<file path="config.mk">
export PLATFORM = asap7
export DESIGN_NAME = la_spregfile_ctrl
export DESIGN_NICKNAME = d
export VERILOG_FILES = /design/src/rtl/la_spregfile_ctrl.sv
export SDC_FILE = /design/constraint.sdc
export NUM_CORES = 1
export LEC_CHECK = 0
export ABC_AREA = 0
export BUFFER_PORTS_ARGS = -buffer_cell BUFx2_ASAP7_75t_R
export CAP_MARGIN = 20
export CORE_ASPECT_RATIO = 2
export CORE_UTILIZATION = 34
export CORNER = BC
export DETAILED_ROUTE_END_ITERATION = 6
export PLACE_DENSITY = 0.65
export SYNTH_ARGS = -nofsm -noshare
export SYNTH_HDL_FRONTEND = slang
export SYNTH_SLANG_ARGS = --single-unit
export TNS_END_PERCENT = 50
</file>
<file path="constraint.sdc">
# times in ps, capacitances in fF
create_clock -name clk -period 250 [get_ports clk]
set_input_delay 25 -clock clk [delete_from_list [all_inputs] [get_ports clk]]
set_output_delay 25 -clock clk [all_outputs]
set_load 5 [all_outputs]
</file>
<file path="src/rtl/la_spregfile_ctrl.sv">
//------------------------------------------------------------------------------
// la_spregfile_ctrl
//
// Request/response front-end for la_spregfile. A valid/ready request stream
// (read or bit-masked write) becomes single-cycle ce/we strobes on the memory
// port. Read data comes back from the memory one cycle after the strobe and is
// captured into a small response FIFO. This lets the consumer apply
// backpressure on the response side without losing data.
//
// Reads are only accepted when a FIFO slot is guaranteed for them. The check
// counts stored entries, plus the read whose data is still in flight, minus
// any entry leaving this cycle. Therefore mem_dout is never dropped. Writes
// never wait on the FIFO.
//
// Parameters:
//   DW    - data width (must match la_spregfile)
//   AW    - address width (must match la_spregfile)
//   DEPTH - response FIFO entries, 2..16
//   CW    - occupancy counter width, 2**CW > DEPTH
//
// Ports:
//   clk, reset           - single clock, synchronous active-high reset
//   req_valid/req_ready  - request handshake
//   req_we               - 1 = write, 0 = read
//   req_addr/din/wmask   - request address, write data, per-bit write mask
//   rsp_valid/rsp_ready  - response handshake
//   rsp_dout             - read data, returned in request order
//   mem_ce/we/wmask/addr/din - drive la_spregfile
//   mem_dout             - la_spregfile read data, valid the cycle after a read
//   busy                 - a read is in flight or the FIFO holds data
//------------------------------------------------------------------------------
`timescale 1ns/1ps

module la_spregfile_ctrl #(
    parameter int DW    = 32,
    parameter int AW    = 10,
    parameter int DEPTH = 2,
    parameter int CW    = 5
) (
    input  logic          clk,
    input  logic          reset,
    input  logic          req_valid,
    output logic          req_ready,
    input  logic          req_we,
    input  logic [AW-1:0] req_addr,
    input  logic [DW-1:0] req_din,
    input  logic [DW-1:0] req_wmask,
    output logic          rsp_valid,
    input  logic          rsp_ready,
    output logic [DW-1:0] rsp_dout,
    output logic          mem_ce,
    output logic          mem_we,
    output logic [DW-1:0] mem_wmask,
    output logic [AW-1:0] mem_addr,
    output logic [DW-1:0] mem_din,
    input  logic [DW-1:0] mem_dout,
    output logic          busy
);

    // Pointer width. DEPTH >= 2 always gives at least one bit.
    localparam int            PW       = $clog2(DEPTH);
    localparam logic [PW-1:0] LAST_PTR = PW'(DEPTH - 1);

    //--------------------------------------------------------------------------
    // State
    //--------------------------------------------------------------------------
    logic          reset_q;   // high during reset and for one cycle after release
    logic          inflight;  // read strobed last cycle; mem_dout is valid now
    logic [CW-1:0] count;     // entries held in the response FIFO
    logic [PW-1:0] head;      // next entry to return
    logic [PW-1:0] tail;      // next slot to fill
    logic [DW-1:0] fifo_mem [DEPTH];

    //--------------------------------------------------------------------------
    // Handshake and admission control
    //--------------------------------------------------------------------------
    logic          acc;
    logic          push;
    logic          pop;
    logic          read_ok;
    logic [CW:0]   occupancy;

    // Circular pointer advance. This also wraps correctly for a
    // non-power-of-two DEPTH.
    function automatic logic [PW-1:0] ptr_inc(input logic [PW-1:0] ptr);
        return (ptr == LAST_PTR) ? '0 : ptr + 1'b1;
    endfunction

    assign rsp_valid = (count != '0);
    assign pop       = rsp_valid & rsp_ready;
    assign push      = inflight;

    // NOTE: every signal assigned in an always_comb gets a default first, so
    // no path through the block can leave it unassigned and infer a latch.
    always_comb begin
        occupancy = '0;
        read_ok   = 1'b0;
        // Slots committed after this edge, not counting a new read.
        // An entry leaving this cycle frees its slot at once. That gives the
        // intended rsp_ready -> req_ready combinational path.
        // count + inflight >= pop always holds, so this cannot underflow.
        occupancy = {1'b0, count} + (CW+1)'(inflight) - (CW+1)'(pop);
        read_ok   = (occupancy < (CW+1)'(DEPTH));
    end

    // ~reset holds req_ready low in the reset cycle itself. This covers the
    // very first cycle, before reset_q has been loaded.
    assign req_ready = ~reset & ~reset_q & (req_we | read_ok);
    assign acc       = req_valid & req_ready;

    //--------------------------------------------------------------------------
    // Memory port: strobes follow the handshake, payload passes straight through
    //--------------------------------------------------------------------------
    assign mem_ce    = acc;
    assign mem_we    = acc & req_we;
    assign mem_addr  = req_addr;
    assign mem_din   = req_din;
    assign mem_wmask = req_wmask;

    assign busy      = inflight | rsp_valid;

    //--------------------------------------------------------------------------
    // Control state
    //--------------------------------------------------------------------------
    // NOTE: sequential state uses non-blocking assignments. All registers then
    // update together at the edge, whatever order the statements are in.
    always_ff @(posedge clk) begin
        if (reset) begin
            reset_q  <= 1'b1;
            inflight <= 1'b0;   // a read in flight at reset is dropped
            count    <= '0;
            head     <= '0;
            tail     <= '0;
        end else begin
            reset_q  <= 1'b0;
            inflight <= acc & ~req_we;
            if (push) begin
                tail <= ptr_inc(tail);
            end
            if (pop) begin
                head <= ptr_inc(head);
            end
            count <= count + CW'(push) - CW'(pop);
        end
    end

    //--------------------------------------------------------------------------
    // Response storage
    //--------------------------------------------------------------------------
    // NOTE: the data array has no reset. Its contents are never observed
    // while count is zero, so clearing it would only cost reset routing.
    always_ff @(posedge clk) begin
        if (!reset && push) begin
            fifo_mem[tail] <= mem_dout;
        end
    end

    // Registered head entry. There is no combinational path from mem_dout.
    assign rsp_dout = fifo_mem[head];

    //--------------------------------------------------------------------------
    // Admission control must never let a push land on a full FIFO.
    //--------------------------------------------------------------------------
    a_no_push_when_full: assert property (
        @(posedge clk) disable iff (reset) !(push && (count == CW'(DEPTH)))
    );

endmodule

</file>
<file path="asap7_excerpts/config.mk">
# Some lines of asap7/config.mk
# A value set with ?= is a default, which the design's own settings replace.
export DONT_USE_CELLS          = *x1p*_ASAP7* *xp*_ASAP7*
export DONT_USE_CELLS          += SDF* ICG*
export PLACE_DENSITY ?= 0.60
export MIN_ROUTING_LAYER       ?= M2
export MIN_CLK_ROUTING_LAYER   ?= M4
export MAX_ROUTING_LAYER       ?= M7
</file>
<file path="asap7_excerpts/tech.lef">
# Some lines of asap7/lef/asap7_tech_1x_201209.lef
LAYER M1
  TYPE ROUTING ;
  DIRECTION VERTICAL ;
  PITCH 0.036 ;
  WIDTH 0.018 ;
END M1
LAYER M2
  TYPE ROUTING ;
  DIRECTION HORIZONTAL ;
  WIDTH 0.018 ;
  PITCH 0.045 0.036 ;
END M2
LAYER M3
  TYPE ROUTING ;
  DIRECTION VERTICAL ;
  PITCH 0.036 ;
  WIDTH 0.018 ;
END M3
LAYER M4
  TYPE ROUTING ;
  DIRECTION HORIZONTAL ;
  PITCH 0.048 ;
  WIDTH 0.024 ;
END M4
LAYER M5
  TYPE ROUTING ;
  DIRECTION VERTICAL ;
  PITCH 0.048 ;
  WIDTH 0.024 ;
END M5
LAYER M6
  TYPE ROUTING ;
  DIRECTION HORIZONTAL ;
  PITCH 0.064 ;
  WIDTH 0.032 ;
END M6
LAYER M7
  TYPE ROUTING ;
  DIRECTION VERTICAL ;
  PITCH 0.064 ;
  WIDTH 0.032 ;
  TYPE ROUTING ;
  DIRECTION VERTICAL ;
END M7
# Some lines of asap7/lef/asap7sc7p5t_28_R_1x_220121a.lef
SITE asap7sc7p5t
  CLASS CORE ;
  SIZE 0.054 BY 0.270 ;
END asap7sc7p5t
</file>
<file path="asap7_excerpts/setRC.tcl">
# Some lines of asap7/setRC.tcl
# Resistance in kohm and capacitance in fF, per um of wire. Final timing uses extracted values instead.
set_layer_rc -layer M2 -resistance 4.62311E-02 -capacitance 1.84542E-01
set_layer_rc -layer M3 -resistance 3.63251E-02 -capacitance 1.53955E-01
set_layer_rc -layer M4 -resistance 2.03083E-02 -capacitance 1.89434E-01
set_layer_rc -layer M5 -resistance 1.93005E-02 -capacitance 1.71593E-01
set_layer_rc -layer M6 -resistance 1.18619E-02 -capacitance 1.76146E-01
set_layer_rc -layer M7 -resistance 1.25311E-02 -capacitance 1.47030E-01
set_wire_rc -signal -resistance 3.23151E-02 -capacitance 1.73323E-01
set_wire_rc -clock -resistance 5.13971E-02 -capacitance 1.44549E-01
</file>
<file path="asap7_excerpts/cells.lib">
/* An excerpt, not the whole library; the values are those that the flow read. Cells: for some kinds
   of gate, the type with the most instances after synthesis of run 1. Some cells of the worst setup
   path after layout of run 1 are included. Delay tables are given for some arcs of that path, cut
   to the rows and columns near its slews and loads. Where several tables fit an arc's edges, the
   slowest sets its delay; tables that set no delay on this path are left out. Further tables are
   examples, with their first few index points only. All files have the units and conditions of the
   first. Other cells, attributes and tables are omitted. */
/* asap7/lib/NLDM/asap7sc7p5t_AO_RVT_FF_nldm_211120.lib.gz */
library (asap7sc7p5t_AO_RVT_FF_nldm_211120) {
  delay_model : table_lookup;
  capacitive_load_unit (1,ff);
  leakage_power_unit : "1pW";
  time_unit : "1ps";
  voltage_unit : "1V";
  nom_temperature : 0;
  nom_voltage : 0.77;
  operating_conditions (PVT_0P77V_0C) {
    process : 1;
    temperature : 0;
    voltage : 0.77;
  }
  lu_table_template (delay_template_7x7_x1) {
    variable_1 : input_net_transition;
    variable_2 : total_output_net_capacitance;
  }
  cell (AO21x1_ASAP7_75t_R) {
    area : 0.08748;
    leakage_power () {
      value : 82.0151;
    }
    pin (Y) {
      direction : output;
      function : "(A1 * A2) + (B)";
      max_capacitance : 46.08;
    }
    pin (A1) {
      direction : input;
      capacitance : 0.620008;
      rise_capacitance : 0.620008;
      fall_capacitance : 0.611597;
    }
    pin (A2) {
      direction : input;
      capacitance : 0.634173;
      rise_capacitance : 0.634173;
      fall_capacitance : 0.634001;
    }
    pin (B) {
      direction : input;
      capacitance : 0.634463;
      rise_capacitance : 0.626818;
      fall_capacitance : 0.634463;
    }
  }
  cell (AOI21x1_ASAP7_75t_R) {
    area : 0.11664;
    pin (Y) {
      direction : output;
      function : "(!A1 * !B) + (!A2 * !B)";
      max_capacitance : 23.04;
      timing () {
        related_pin : "A2";
        timing_sense : negative_unate;
        timing_type : combinational;
        cell_rise (delay_template_7x7_x1) {
          index_1 ("5, 10, 20");
          index_2 ("0.36, 0.72, 1.44");
          values ( \
            "6.61904, 7.57595, 9.43794", \
            "7.76555, 8.77546, 10.6628", \
            "9.39493, 10.5845, 12.7651" \
          );
        }
      }
    }
    pin (A1) {
      direction : input;
      capacitance : 1.23979;
      rise_capacitance : 1.22328;
      fall_capacitance : 1.23979;
    }
    pin (A2) {
      direction : input;
      capacitance : 1.08977;
      rise_capacitance : 1.08884;
      fall_capacitance : 1.08977;
    }
    pin (B) {
      direction : input;
      capacitance : 1.24162;
      rise_capacitance : 1.24162;
      fall_capacitance : 1.23913;
    }
  }
}
/* asap7/lib/NLDM/asap7sc7p5t_INVBUF_RVT_FF_nldm_220122.lib.gz */
library (asap7sc7p5t_INVBUF_RVT_FF_nldm_211120) {
  lu_table_template (delay_template_7x7_x1) {
    variable_1 : input_net_transition;
    variable_2 : total_output_net_capacitance;
  }
  cell (BUFx2_ASAP7_75t_R) {
    area : 0.0729;
    leakage_power () {
      value : 86.9786;
    }
    pin (Y) {
      direction : output;
      function : "A";
      max_capacitance : 92.16;
    }
    pin (A) {
      direction : input;
      capacitance : 0.577042;
      rise_capacitance : 0.577042;
      fall_capacitance : 0.576706;
    }
  }
  cell (BUFx6f_ASAP7_75t_R) {
    area : 0.1458;
    pin (Y) {
      direction : output;
      function : "A";
      max_capacitance : 184.32;
      timing () {
        related_pin : "A";
        timing_sense : positive_unate;
        timing_type : combinational;
        cell_rise (delay_template_7x7_x1) {
          index_1 ("5, 10, 20");
          index_2 ("2.88, 5.76");
          values ( \
            "11.1796, 12.8783", \
            "12.7552, 14.4453", \
            "15.2904, 17.0001" \
          );
        }
      }
    }
    pin (A) {
      direction : input;
      capacitance : 1.33316;
      rise_capacitance : 1.33316;
      fall_capacitance : 1.32962;
    }
  }
  cell (INVx1_ASAP7_75t_R) {
    area : 0.04374;
    pin (Y) {
      direction : output;
      function : "!A";
      max_capacitance : 46.08;
      timing () {
        related_pin : "A";
        timing_sense : negative_unate;
        timing_type : combinational;
        cell_rise (delay_template_7x7_x1) {
          index_1 ("10, 20, 40, 80");
          index_2 ("1.44, 2.88");
          values ( \
            "8.77241, 12.5882", \
            "11.5546, 16.0743", \
            "15.3862, 21.4407", \
            "20.7902, 28.861" \
          );
        }
      }
    }
    pin (A) {
      direction : input;
      capacitance : 0.683716;
      rise_capacitance : 0.683678;
      fall_capacitance : 0.683716;
    }
  }
}
/* asap7/lib/NLDM/asap7sc7p5t_OA_RVT_FF_nldm_211120.lib.gz */
library (asap7sc7p5t_OA_RVT_FF_nldm_211120) {
  lu_table_template (delay_template_7x7_x1) {
    variable_1 : input_net_transition;
    variable_2 : total_output_net_capacitance;
  }
  cell (OA21x2_ASAP7_75t_R) {
    area : 0.10206;
    pin (Y) {
      direction : output;
      function : "(A1 * B) + (A2 * B)";
      max_capacitance : 92.16;
      timing () {
        related_pin : "B";
        timing_sense : positive_unate;
        timing_type : combinational;
        when : "(A1 * !A2)";
        cell_rise (delay_template_7x7_x1) {
          index_1 ("5, 10");
          index_2 ("1.44, 2.88, 5.76");
          values ( \
            "16.2206, 18.7715, 23.1502", \
            "17.1387, 19.688, 24.067" \
          );
        }
      }
    }
    pin (A1) {
      direction : input;
      capacitance : 0.618357;
      rise_capacitance : 0.61012;
      fall_capacitance : 0.618357;
    }
    pin (A2) {
      direction : input;
      capacitance : 0.64849;
      rise_capacitance : 0.64849;
      fall_capacitance : 0.648421;
    }
    pin (B) {
      direction : input;
      capacitance : 0.636321;
      rise_capacitance : 0.636321;
      fall_capacitance : 0.629252;
    }
  }
}
/* asap7/lib/NLDM/asap7sc7p5t_SIMPLE_RVT_FF_nldm_211120.lib.gz */
library (asap7sc7p5t_SIMPLE_RVT_FF_nldm_250407) {
  lu_table_template (delay_template_7x7) {
    variable_1 : input_net_transition;
    variable_2 : total_output_net_capacitance;
  }
  cell (FAx1_ASAP7_75t_R) {
    area : 0.20412;
    pin (CON) {
      direction : output;
      function : "(!A * !B) + (!A * !CI) + (!B * !CI)";
      max_capacitance : 46.08;
    }
    pin (SN) {
      direction : output;
      function : "(A * B * !CI) + (A * !B * CI) + (!A * B * CI) + (!A * !B * !CI)";
      max_capacitance : 46.08;
      timing () {
        related_pin : "CI";
        timing_sense : non_unate;
        timing_type : combinational;
        cell_fall (delay_template_7x7) {
          index_1 ("5, 10, 20");
          index_2 ("0.72, 1.44, 2.88");
          values ( \
            "26.2513, 35.3848, 53.402", \
            "27.638, 36.8233, 54.9027", \
            "30.5261, 39.8049, 57.9584" \
          );
        }
      }
    }
    pin (A) {
      direction : input;
      capacitance : 2.04328;
      rise_capacitance : 2.04328;
      fall_capacitance : 2.0414;
    }
    pin (B) {
      direction : input;
      capacitance : 2.24198;
      rise_capacitance : 2.23871;
      fall_capacitance : 2.24198;
    }
    pin (CI) {
      direction : input;
      capacitance : 1.65129;
      rise_capacitance : 1.64904;
      fall_capacitance : 1.65129;
    }
  }
  cell (NOR2x1_ASAP7_75t_R) {
    area : 0.08748;
    cell_leakage_power : 45.8729;
    leakage_power () {
      value : 45.8729;
    }
    pin (Y) {
      direction : output;
      function : "(!A * !B)";
      max_capacitance : 46.08;
    }
    pin (A) {
      direction : input;
      capacitance : 1.08944;
      rise_capacitance : 1.05275;
      fall_capacitance : 1.08944;
    }
    pin (B) {
      direction : input;
      capacitance : 1.10419;
      rise_capacitance : 1.10419;
      fall_capacitance : 1.10223;
    }
  }
  cell (OR2x2_ASAP7_75t_R) {
    area : 0.08748;
    pin (Y) {
      direction : output;
      function : "(A) + (B)";
      max_capacitance : 92.16;
      timing () {
        related_pin : "B";
        timing_sense : positive_unate;
        timing_type : combinational;
        cell_rise (delay_template_7x7) {
          index_1 ("10, 20, 40");
          index_2 ("1.44, 2.88, 5.76");
          values ( \
            "15.043, 17.3886, 21.5341", \
            "17.8193, 20.1622, 24.3099", \
            "21.6832, 24.0893, 28.3038" \
          );
        }
      }
    }
    pin (A) {
      direction : input;
      capacitance : 0.574119;
      rise_capacitance : 0.561511;
      fall_capacitance : 0.574119;
    }
    pin (B) {
      direction : input;
      capacitance : 0.572042;
      rise_capacitance : 0.572042;
      fall_capacitance : 0.571471;
    }
  }
}
/* asap7/lib/NLDM/asap7sc7p5t_SEQ_RVT_FF_nldm_220123.lib */
library (asap7sc7p5t_SEQ_RVT_FF_nldm_220123) {
  lu_table_template (delay_template_7x7) {
    variable_1 : input_net_transition;
    variable_2 : total_output_net_capacitance;
  }
  power_lut_template (passive_power_template_7x1) {
    variable_1 : input_transition_time;
  }
  cell (DFFHQNx1_ASAP7_75t_R) {
    area : 0.2916;
    leakage_power () {
      value : 150.698;
    }
    pin (QN) {
      direction : output;
      function : "IQN";
      max_capacitance : 46.08;
      timing () {
        related_pin : "CLK";
        timing_sense : non_unate;
        timing_type : rising_edge;
        cell_rise (delay_template_7x7) {
          index_1 ("10, 20");
          index_2 ("0.72, 1.44, 2.88, 5.76");
          values ( \
            "35.3278, 38.6193, 44.0722, 53.2093", \
            "37.8917, 41.225, 46.6707, 55.7888" \
          );
        }
      }
    }
    pin (CLK) {
      direction : input;
      capacitance : 0.52201;
      rise_capacitance : 0.517449;
      fall_capacitance : 0.52201;
      internal_power () {
        when : "(!D * !QN)";
        fall_power (passive_power_template_7x1) {
          index_1 ("5, 10, 20");
          values ( \
            "0.729938, 0.724046, 0.718802" \
          );
        }
      }
    }
    pin (D) {
      direction : input;
      capacitance : 0.62135;
      rise_capacitance : 0.62135;
      fall_capacitance : 0.619256;
    }
    ff (IQN,IQNN) {
      clocked_on : "CLK";
      next_state : "!D";
    }
  }
}
</file>
; Use of the excerpt's cells after synthesis of run 1
[synth_cell_usage]
columns = lib_cell, count, total_area_um2
row1 = BUFx2, 88, 6.415
row2 = DFFHQNx1, 74, 21.578
row3 = NOR2x1, 65, 5.686
row4 = AO21x1, 63, 5.511
row5 = INVx1, 39, 1.706
row6 = OA21x2, 37, 3.776
row7 = BUFx6f, 2, 0.292
row8 = AOI21x1, 2, 0.233
row9 = OR2x2, 2, 0.175
row10 = FAx1, 1, 0.204
row11 = other types (23), 86, 9.010
row12 = all cells, 459, 54.588

; Cell delays on the worst setup path of the routed design of run 1
; With extracted wires. A load is pins plus wire; the timer also models wire resistance, so a delay can differ from the table's value at that load.
[layout_path_start]
path_kind = flip-flop to output port
launch_clk_at_ps = 47.3
[layout_arcs]
columns = lib_cell, arc, edges, wire_delay_in_ps, input_transition_ps, load_fF, cell_delay_ps
row1 = DFFHQNx1, CLK to QN, rise to rise, 0.0, 19.4, 1.47, 41.1
row2 = AND4x1, D to Y, rise to rise, 0.1, 17.4, 1.18, 24.7
row3 = AND2x4, B to Y, rise to rise, 0.1, 13.1, 4.07, 17.2
row4 = INVx5, A to Y, rise to fall, 0.4, 10.8, 2.52, 5.1
row5 = AOI21x1, A2 to Y, fall to rise, 0.2, 5.7, 1.37, 9.4
row6 = OR2x2, B to Y, rise to rise, 0.1, 16.1, 1.72, 17.1
row7 = FAx1, CI to SN, rise to fall, 0.1, 8.8, 1.51, 37.2
row8 = INVx1, A to Y, fall to rise, 0.2, 34.0, 1.86, 15.8
row9 = AND5x2, A to Y, rise to rise, 0.1, 19.8, 1.16, 25.4
row10 = AO31x2, B to Y, rise to rise, 0.1, 11.9, 2.36, 20.9
row11 = OA211x2, A2 to Y, rise to rise, 0.3, 12.6, 0.90, 19.8
row12 = OA21x2, B to Y, rise to rise, 0.1, 8.5, 1.50, 16.9
row13 = BUFx6f, A to Y, rise to rise, 0.1, 8.8, 5.25, 13.5
[layout_capture]
arrival_time_ps = 313.9
t_required_ps = 225.0
path_slack_ps = -88.9

==> run_results.csv, run 1 <==
group,metric,value,unit
routing,dr_wl_m3,348,microns
global_routing,grt_pass1_wl,1470,microns
sta,worst_pin_slew,98.3,ps
sta,tns,-174,ps
place,io_buffers,73,
routing,wl,892,microns
floorplan,io_pins,222,
worst_setup_path,cp_slowest_cell,"DFFHQNx1",
cells_and_area,multi_input_area,23.7,sq um
cells_and_area,area_growth,15.8,%
sta,maxSlewViolCount,0,
yosys,syn-cell-area,54.6,sq um
floorplan,dieArea,218,sq um
yosys,syn_nets,571,
global_routing,grt_pass1_vias,3255,
floorplan,num_rows,66,
routing,viasPerCell,5.33,
clocking,cts_tree,"built",
routing,vias,3417,
routing,dr.pass1.iters,2,
power_and_ir_drop,leakage,40.8,nW
clocking,clkTransAtPathRegs,19,ps
cells_and_area,final_nets,616,
worst_setup_path,path_cells,"AND4x1, AND2x4, INVx5, AOI21x1, OR2x2, FAx1, INVx1, AND5x2, AO31x2, OA211x2, OA21x2, BUFx6f",
worst_setup_path,crit_arrival,314,ps
floorplan,die_height,19.9,microns
worst_setup_path,cp-end-kind,"output port",
routing,wire_per_inst,1.39,microns
floorplan,start_util,34.4,%
place,hpwl,614,microns
sta,fin_crit_sh,136,%
cells_and_area,utilization,39.8,%
clocking,htree_levels,3,
yosys,seq_area_frac_synth,39.5,%
sta,max-slew-margin-rel,69.3,%
clocking,cts_sinks,74,
yosys,synth_cells,459,
routing,wl_m2,382,microns
run_status,status,"finished with violations",
place,dpl_worst_slack,-39.8,ps
sta,period_needed,339,ps
cells_and_area,regArea,21.6,sq um
routing,wl_m4,94,microns
sta,setup_viol,2,
cells_and_area,fill_cells,772,
run_status,violations,"setup timing",
sta,hold_violations,0,
global_routing,grt_usage,5.12,%
routing,ant_nets,0,
power_and_ir_drop,power_density,32800,nW/um^2
worst_setup_path,path_class,"reg2out",
power_and_ir_drop,irDropWorstVdd,5.42,mV
yosys,avgSynthCellArea,0.119,sq um
power_and_ir_drop,finalPower,0.00207,W
global_routing,grt.overflow.total,0,
floorplan,core_area,159,sq um
yosys,yosys_warnings,1,
yosys,synth.ff_latch_count,74,
worst_setup_path,critical_path.max_stage_delay,41,ps
floorplan,die_w,11.0,microns
cells_and_area,num_antenna_cells,0,
clocking,cts-root-buf,"BUFx4",
job,maxCapViolations,0,
place,place.gp.congestion,0.513,
routing,drtIter0Drc,41,
clocking,cts_buffers,9,
sta,max_freq,2.95,GHz
clocking,worstSkewPairLatency,47,ps
worst_hold_path,min_path_type,"in2reg",
worst_setup_path,cp_data_required_time,225,ps
clocking,cts_buffer_depth,2,
sta,rsz0062_at_grt,"yes",
worst_setup_path,cp_max_fo,3,
sta,worst_slack,-88.9,ps
sta,worst_clock_skew,2.96,ps
global_routing,grt_max_degree,65,
cells_and_area,drive_above_1_share,42.2,%
yosys,synthDistinctLibCells,33,
worst_setup_path,startpoint_type,"flop",
routing,drc_errors,0,
-- final timing paths --
kind	to	slack (ps)	startpoint	depth (start not counted)
setup / recovery	req_ready	-89	count[2]	12
hold reg to reg	fifo_mem[0][11]	46	fifo_mem[0][11]	2
hold / removal	count[2]	2	reset	3
setup reg to reg	inflight	3	count[2]	10
-- synthesized netlist by cell type (all sizes together) --
| cell | instances | area (sq um) |
|---|---|---|
| OA211 | 1 | 0.117 |
| DFFHQN | 74 | 21.6 |
| NAND2 | 37 | 3.24 |
| AO211 | 1 | 0.233 |
| AO22 | 1 | 0.146 |
| AO31 | 1 | 0.233 |
| AOI21 | 2 | 0.233 |
| AND3 | 6 | 0.525 |
| FA | 1 | 0.204 |
| BUF | 98 | 7.44 |
| AND2 | 11 | 1.14 |
| OAI21 | 2 | 0.233 |
| AND4 | 2 | 0.219 |
| OR3 | 3 | 0.262 |
| AND5 | 1 | 0.292 |
| AO21 | 63 | 5.51 |
| XOR2 | 2 | 0.321 |
| NOR2 | 65 | 5.69 |
| XNOR2 | 4 | 0.656 |
| NOR3 | 1 | 0.160 |
| OR2 | 2 | 0.175 |
| NAND3 | 1 | 0.160 |
| INV | 42 | 1.94 |
| AO32 | 1 | 0.117 |
| OA21 | 37 | 3.78 |
-- where the power goes --
group | total (W) | internal (W) | switching (W)
clock network | 0.000332 | 0.000169 | 0.000163
logic | 0.000991 | 0.000500 | 0.000491
registers | 0.000748 | 0.000657 | 0.0000905
-- area by class of cell --
| class | count | area share [%] |
|---|---|---|
| Clock buffer | 13 | 2.63 |
| Multi-Input combinational cell | 245 | 37.4 |
| Clock inverter | 3 | 0.346 |
| Tap cell | 132 | 6.09 |
| Sequential cell | 74 | 34.1 |
| Inverter | 42 | 3.11 |
| Timing Repair Buffer | 132 | 16.3 |
-- critical path, delay by kind of cell, from the launching register on --
kind | cells | cell delay [ps]
flops | 1 | 41
simple gates | 4 | 84
buf+inv | 3 | 34
fa+ha+maj | 1 | 37
compound gates | 4 | 67
-- stage by stage --
stage	cells	hold slack (ps)	cell area, sq um
finish	641	1.61	63.2
global route	641	0.374	63.2
CTS	634	1.03	62.7
detailed placement	582	34.6	58.0
global placement	582	34.9	58.0
floorplan	459	15.8	54.6
-- what timing repair did --
action,4_1_cts,5_1_grt
resized for setup,6,0
endpoints found under the hold margin,68,6
setup endpoints to repair,2,3
hold buffers,35,5
pin swaps,3,4
setup buffers,1,2
-- routing by layer --
metal  global-route usage (%)  share of wire [%]  vias to the layer above
M7                          0                  0                        -
M5                       1.61                5.0                       76
M3                       8.75                 39                      137
M4                       2.56                 11                       97
M1                          -                  -                     1460
M6                       1.71                2.6                        0
M2                       11.4                 43                     1647
-- state kept, by name, summed over array words and instances (netlist names), named ones only --
register,count
fifo_mem,64
count,5
head,1
inflight,1
reset_q,1
tail,1
-- logic make-up after synthesis --
| kind of cell | Yosys count | synth area share (%) |
|---|---|---|
| buffers and inverters | 140 | 17.2 |
| AND/OR/NAND/NOR | 129 | 21.7 |
| AO/OA/AOI/OAI | 109 | 19.4 |
| flip-flops | 74 | 39.5 |
| XOR/XNOR | 6 | 1.79 |
| adder cells (fa/ha/maj) | 1 | 0.374 |
-- cells in the final DEF, fill, tap and decap left out, drive strengths merged --
| master | n |
|---|---|
| AND2 | 11 |
| AND3 | 6 |
| AND4 | 2 |
| AND5 | 1 |
| AO21 | 63 |
| AO211 | 1 |
| AO22 | 1 |
| AO31 | 1 |
| AO32 | 1 |
| AOI21 | 2 |
| BUF | 145 |
| DFFHQN | 74 |
| FA | 1 |
| INV | 45 |
| NAND2 | 37 |
| NAND3 | 1 |
| NOR2 | 65 |
| NOR3 | 1 |
| OA21 | 37 |
| OA211 | 1 |
| OAI21 | 2 |
| OR2 | 2 |
| OR3 | 3 |
| XNOR2 | 4 |
| XOR2 | 2 |
(Power assumes the default switching activity.)
==> run 2: changes to the inputs <==
--- a/config.mk
+++ b/config.mk
@@ -8,8 +8,9 @@
 export ABC_AREA = 0
 export BUFFER_PORTS_ARGS = -buffer_cell BUFx2_ASAP7_75t_R
-export CAP_MARGIN = 20
+export CAP_MARGIN = 10
 export CORE_ASPECT_RATIO = 2
 export CORE_UTILIZATION = 34
 export CORNER = BC
+export CTS_BUF_LIST = BUFx4_ASAP7_75t_R
 export DETAILED_ROUTE_END_ITERATION = 6
 export PLACE_DENSITY = 0.65
==> constraint.sdc (replaced) <==
# times in ps, capacitances in fF
create_clock -name clk -period 250 [get_ports clk]
set_input_delay 0 -clock clk [delete_from_list [all_inputs] [get_ports clk]]
set_output_delay 0 -clock clk [all_outputs]
set_load 5 [all_outputs]
==> run 2 against run 1 <==
- the run still ends with setup timing unresolved
- sequential cell count unchanged
- sequential share of layout area is 3.7 points lower
- cell count grew 17%
- first-iteration DRC count grew 100%
- sequential power rose by 0.9%
- clock power fell by 14%
- critical path depth is the same
- worst setup slack gained 25 ps
- critical path type unchanged
- critical endpoint unchanged
- largest cell class unchanged
- largest power group unchanged
- highest routed layer unchanged
==> run_results.csv, run 2 (synthesis results as in run 1) <==
group,metric,value,unit
place,place.gp.congestion,0.511,
run_status,violations,"setup timing",
global_routing,grt.overflow.total,0,
worst_setup_path,path_cells,"AND4x1, AND2x4, INVx5, AOI21x1, OR2x2, FAx1, INVx1, AND5x2, AO31x2, OA211x2, OA21x2, BUFx6f",
clocking,cts-root-buf,"BUFx4",
worst_setup_path,cp_data_required_time,250,ps
clocking,cts_sinks,74,
power_and_ir_drop,p_comb_share,50.9,%
clocking,clkTransAtPathRegs,21,ps
sta,period_needed,314,ps
worst_setup_path,crit_arrival,314,ps
worst_hold_path,min_path_type,"in2out",
cells_and_area,utilization,44.7,%
cells_and_area,layout_common_cells,"222 x BUFx2, 73 x DFFHQNx1, 65 x NOR2x1",
power_and_ir_drop,power_density,29800,nW/um^2
worst_hold_path,whs_path_depth,0,
sta,worst_clock_skew,3.30,ps
place,hpwl,620,microns
sta,setup_viol,2,
power_and_ir_drop,irDropWorstVdd,6.36,mV
cells_and_area,final_area,71.0,sq um
routing,vias,3922,
place,io_buffers,73,
routing,drtIter0Drc,84,
cells_and_area,final_nets,724,
clocking,worstSkewPairLatency,47,ps
worst_setup_path,cp-end-kind,"output port",
clocking,cts_tree,"built",
worst_setup_path,cp_slowest_cell,"DFFHQNx1",
sta,fin_crit_sh,126,%
sta,hold_violations,0,
job,maxCapViolations,0,
clocking,cts_buffer_depth,2,
place,place_area,58.0,sq um
power_and_ir_drop,seqPwrFrac,35.6,%
floorplan,num_rows,66,
worst_setup_path,path_buf_inv,3,
sta,whs,0.101,ps
floorplan,io_pins,222,
clocking,cts_buffers,9,
power_and_ir_drop,switchingPower,0.000787,W
sta,max-slew-margin-rel,66.1,%
routing,ant_nets,0,
sta,rsz0062_at_grt,"yes",
worst_setup_path,startpoint_type,"flop",
routing,drc_errors,0,
cells_and_area,fill_cells,769,
cells_and_area,final_common_cell,"BUFx2",
worst_setup_path,crit_family,"simple AND/OR/NAND/NOR gates",
global_routing,grt_pass1_vias,3761,
run_status,status,"finished with violations",
routing,viasPerCell,5.24,
power_and_ir_drop,internal_power,0.00133,W
cells_and_area,drive_above_1_share,52.4,%
worst_setup_path,cp.depth,12,
power_and_ir_drop,switching_share,37.2,%
power_and_ir_drop,power_frac_clock,13.4,%
cells_and_area,area_growth,30.1,%
worst_setup_path,r2r_cells,10,
cells_and_area,reg_top3,"fifo_mem: 64 flops, count: 5 flops",
routing,dr.pass1.iters,3,
power_and_ir_drop,leakage,46.1,nW
floorplan,start_util,34.4,%
cells_and_area,top_register,"fifo_mem",
worst_setup_path,cp_max_fo,3,
sta,tns,-124,ps
clocking,htree_levels,3,
sta,worst_pin_slew,109,ps
routing,wire_per_inst,1.31,microns
worst_setup_path,critical_path.max_stage_delay,42,ps
cells_and_area,num_antenna_cells,0,
sta,worst_slack,-64.3,ps
worst_setup_path,path_class,"reg2out",
clocking,cts_setup_buffers,0,
routing,wl,983,microns
sta,max_freq,3.18,GHz
power_and_ir_drop,finalPower,0.00212,W
floorplan,die_w,11.0,microns
cells_and_area,largest_reg_flops,64,
global_routing,grt_usage,5.58,%
sta,maxSlewViolCount,0,
global_routing,grt_pass1_wl,1610,microns
floorplan,die_height,19.9,microns
floorplan,dieArea,218,sq um
floorplan,core_area,159,sq um
global_routing,grt_max_degree,41,
run 2: power groups by stage:
stage | clock [W] | combinational [W] | sequential [W]
3_3_place_gp | 0 | 0.000957 | 0.000773
3_5_place_dp | 0 | 0.000957 | 0.000775
2_1_floorplan | 0 | 0.000847 | 0.000763
6_report | 0.000285 | 0.00108 | 0.000755
5_1_grt | 0.000304 | 0.00113 | 0.000764
4_1_cts | 0.000292 | 0.00106 | 0.000756
run 2: worst paths after layout:
path | start | to | slack [ps]
max | count[4] | req_ready | -64
min | req_din[13] | mem_din[13] | 0.1
max reg2reg | count[4] | inflight | 2
min reg2reg | fifo_mem[0][11] | fifo_mem[0][11] | 45
run 2: final cells by class:
cell class                      count  area, sq um  area share [%]
Clock inverter                      7        0.846            1.19
Inverter                           42         1.97            2.77
Multi-Input combinational cell    245         23.7            33.4
Tap cell                          132         3.85            5.42
Timing Repair Buffer              240         18.1            25.5
Sequential cell                    74         21.6            30.4
Clock buffer                        9        0.919            1.29
run 2: metal layers:
metal  part of all wire (%)  vias up  wire length [microns]  track usage (%)
M3                       42      150                    408             9.84
M6                      2.5        0                     25             1.88
M4                      9.9      109                     97             2.46
M2                       42     1920                    410             12.5
M1                        -     1675                      -                -
M7                        0        -                      0                0
M5                      4.1       68                     40             1.61
run 2: stage by stage:
step / setup slack [ps] / instances
floorplan: -22.1 / 459
global placement: -13.8 / 582
detailed placement: -15.5 / 582
CTS: -64.4 / 718
global route: -77.1 / 749
finish: -64.3 / 749
run 2: what timing repair did:
action                                 4_1_cts  5_1_grt
setup endpoints to repair                    2        3
endpoints found under the hold margin       74       18
pin swaps                                    1        0
hold buffers                               120       31
gates resized for setup                      7        0
run 2: worst register-to-register path, delay by kind of cell (launching register included):
| kind | cells | stage delay (ps) |
|---|---|---|
| AND/OR/NAND/NOR | 5 | 110 |
| flip-flops | 1 | 42 |
| adder cells (fa/ha/maj) | 1 | 36 |
| AO/OA/AOI/OAI | 2 | 31 |
| buffers and inverters | 2 | 21 |
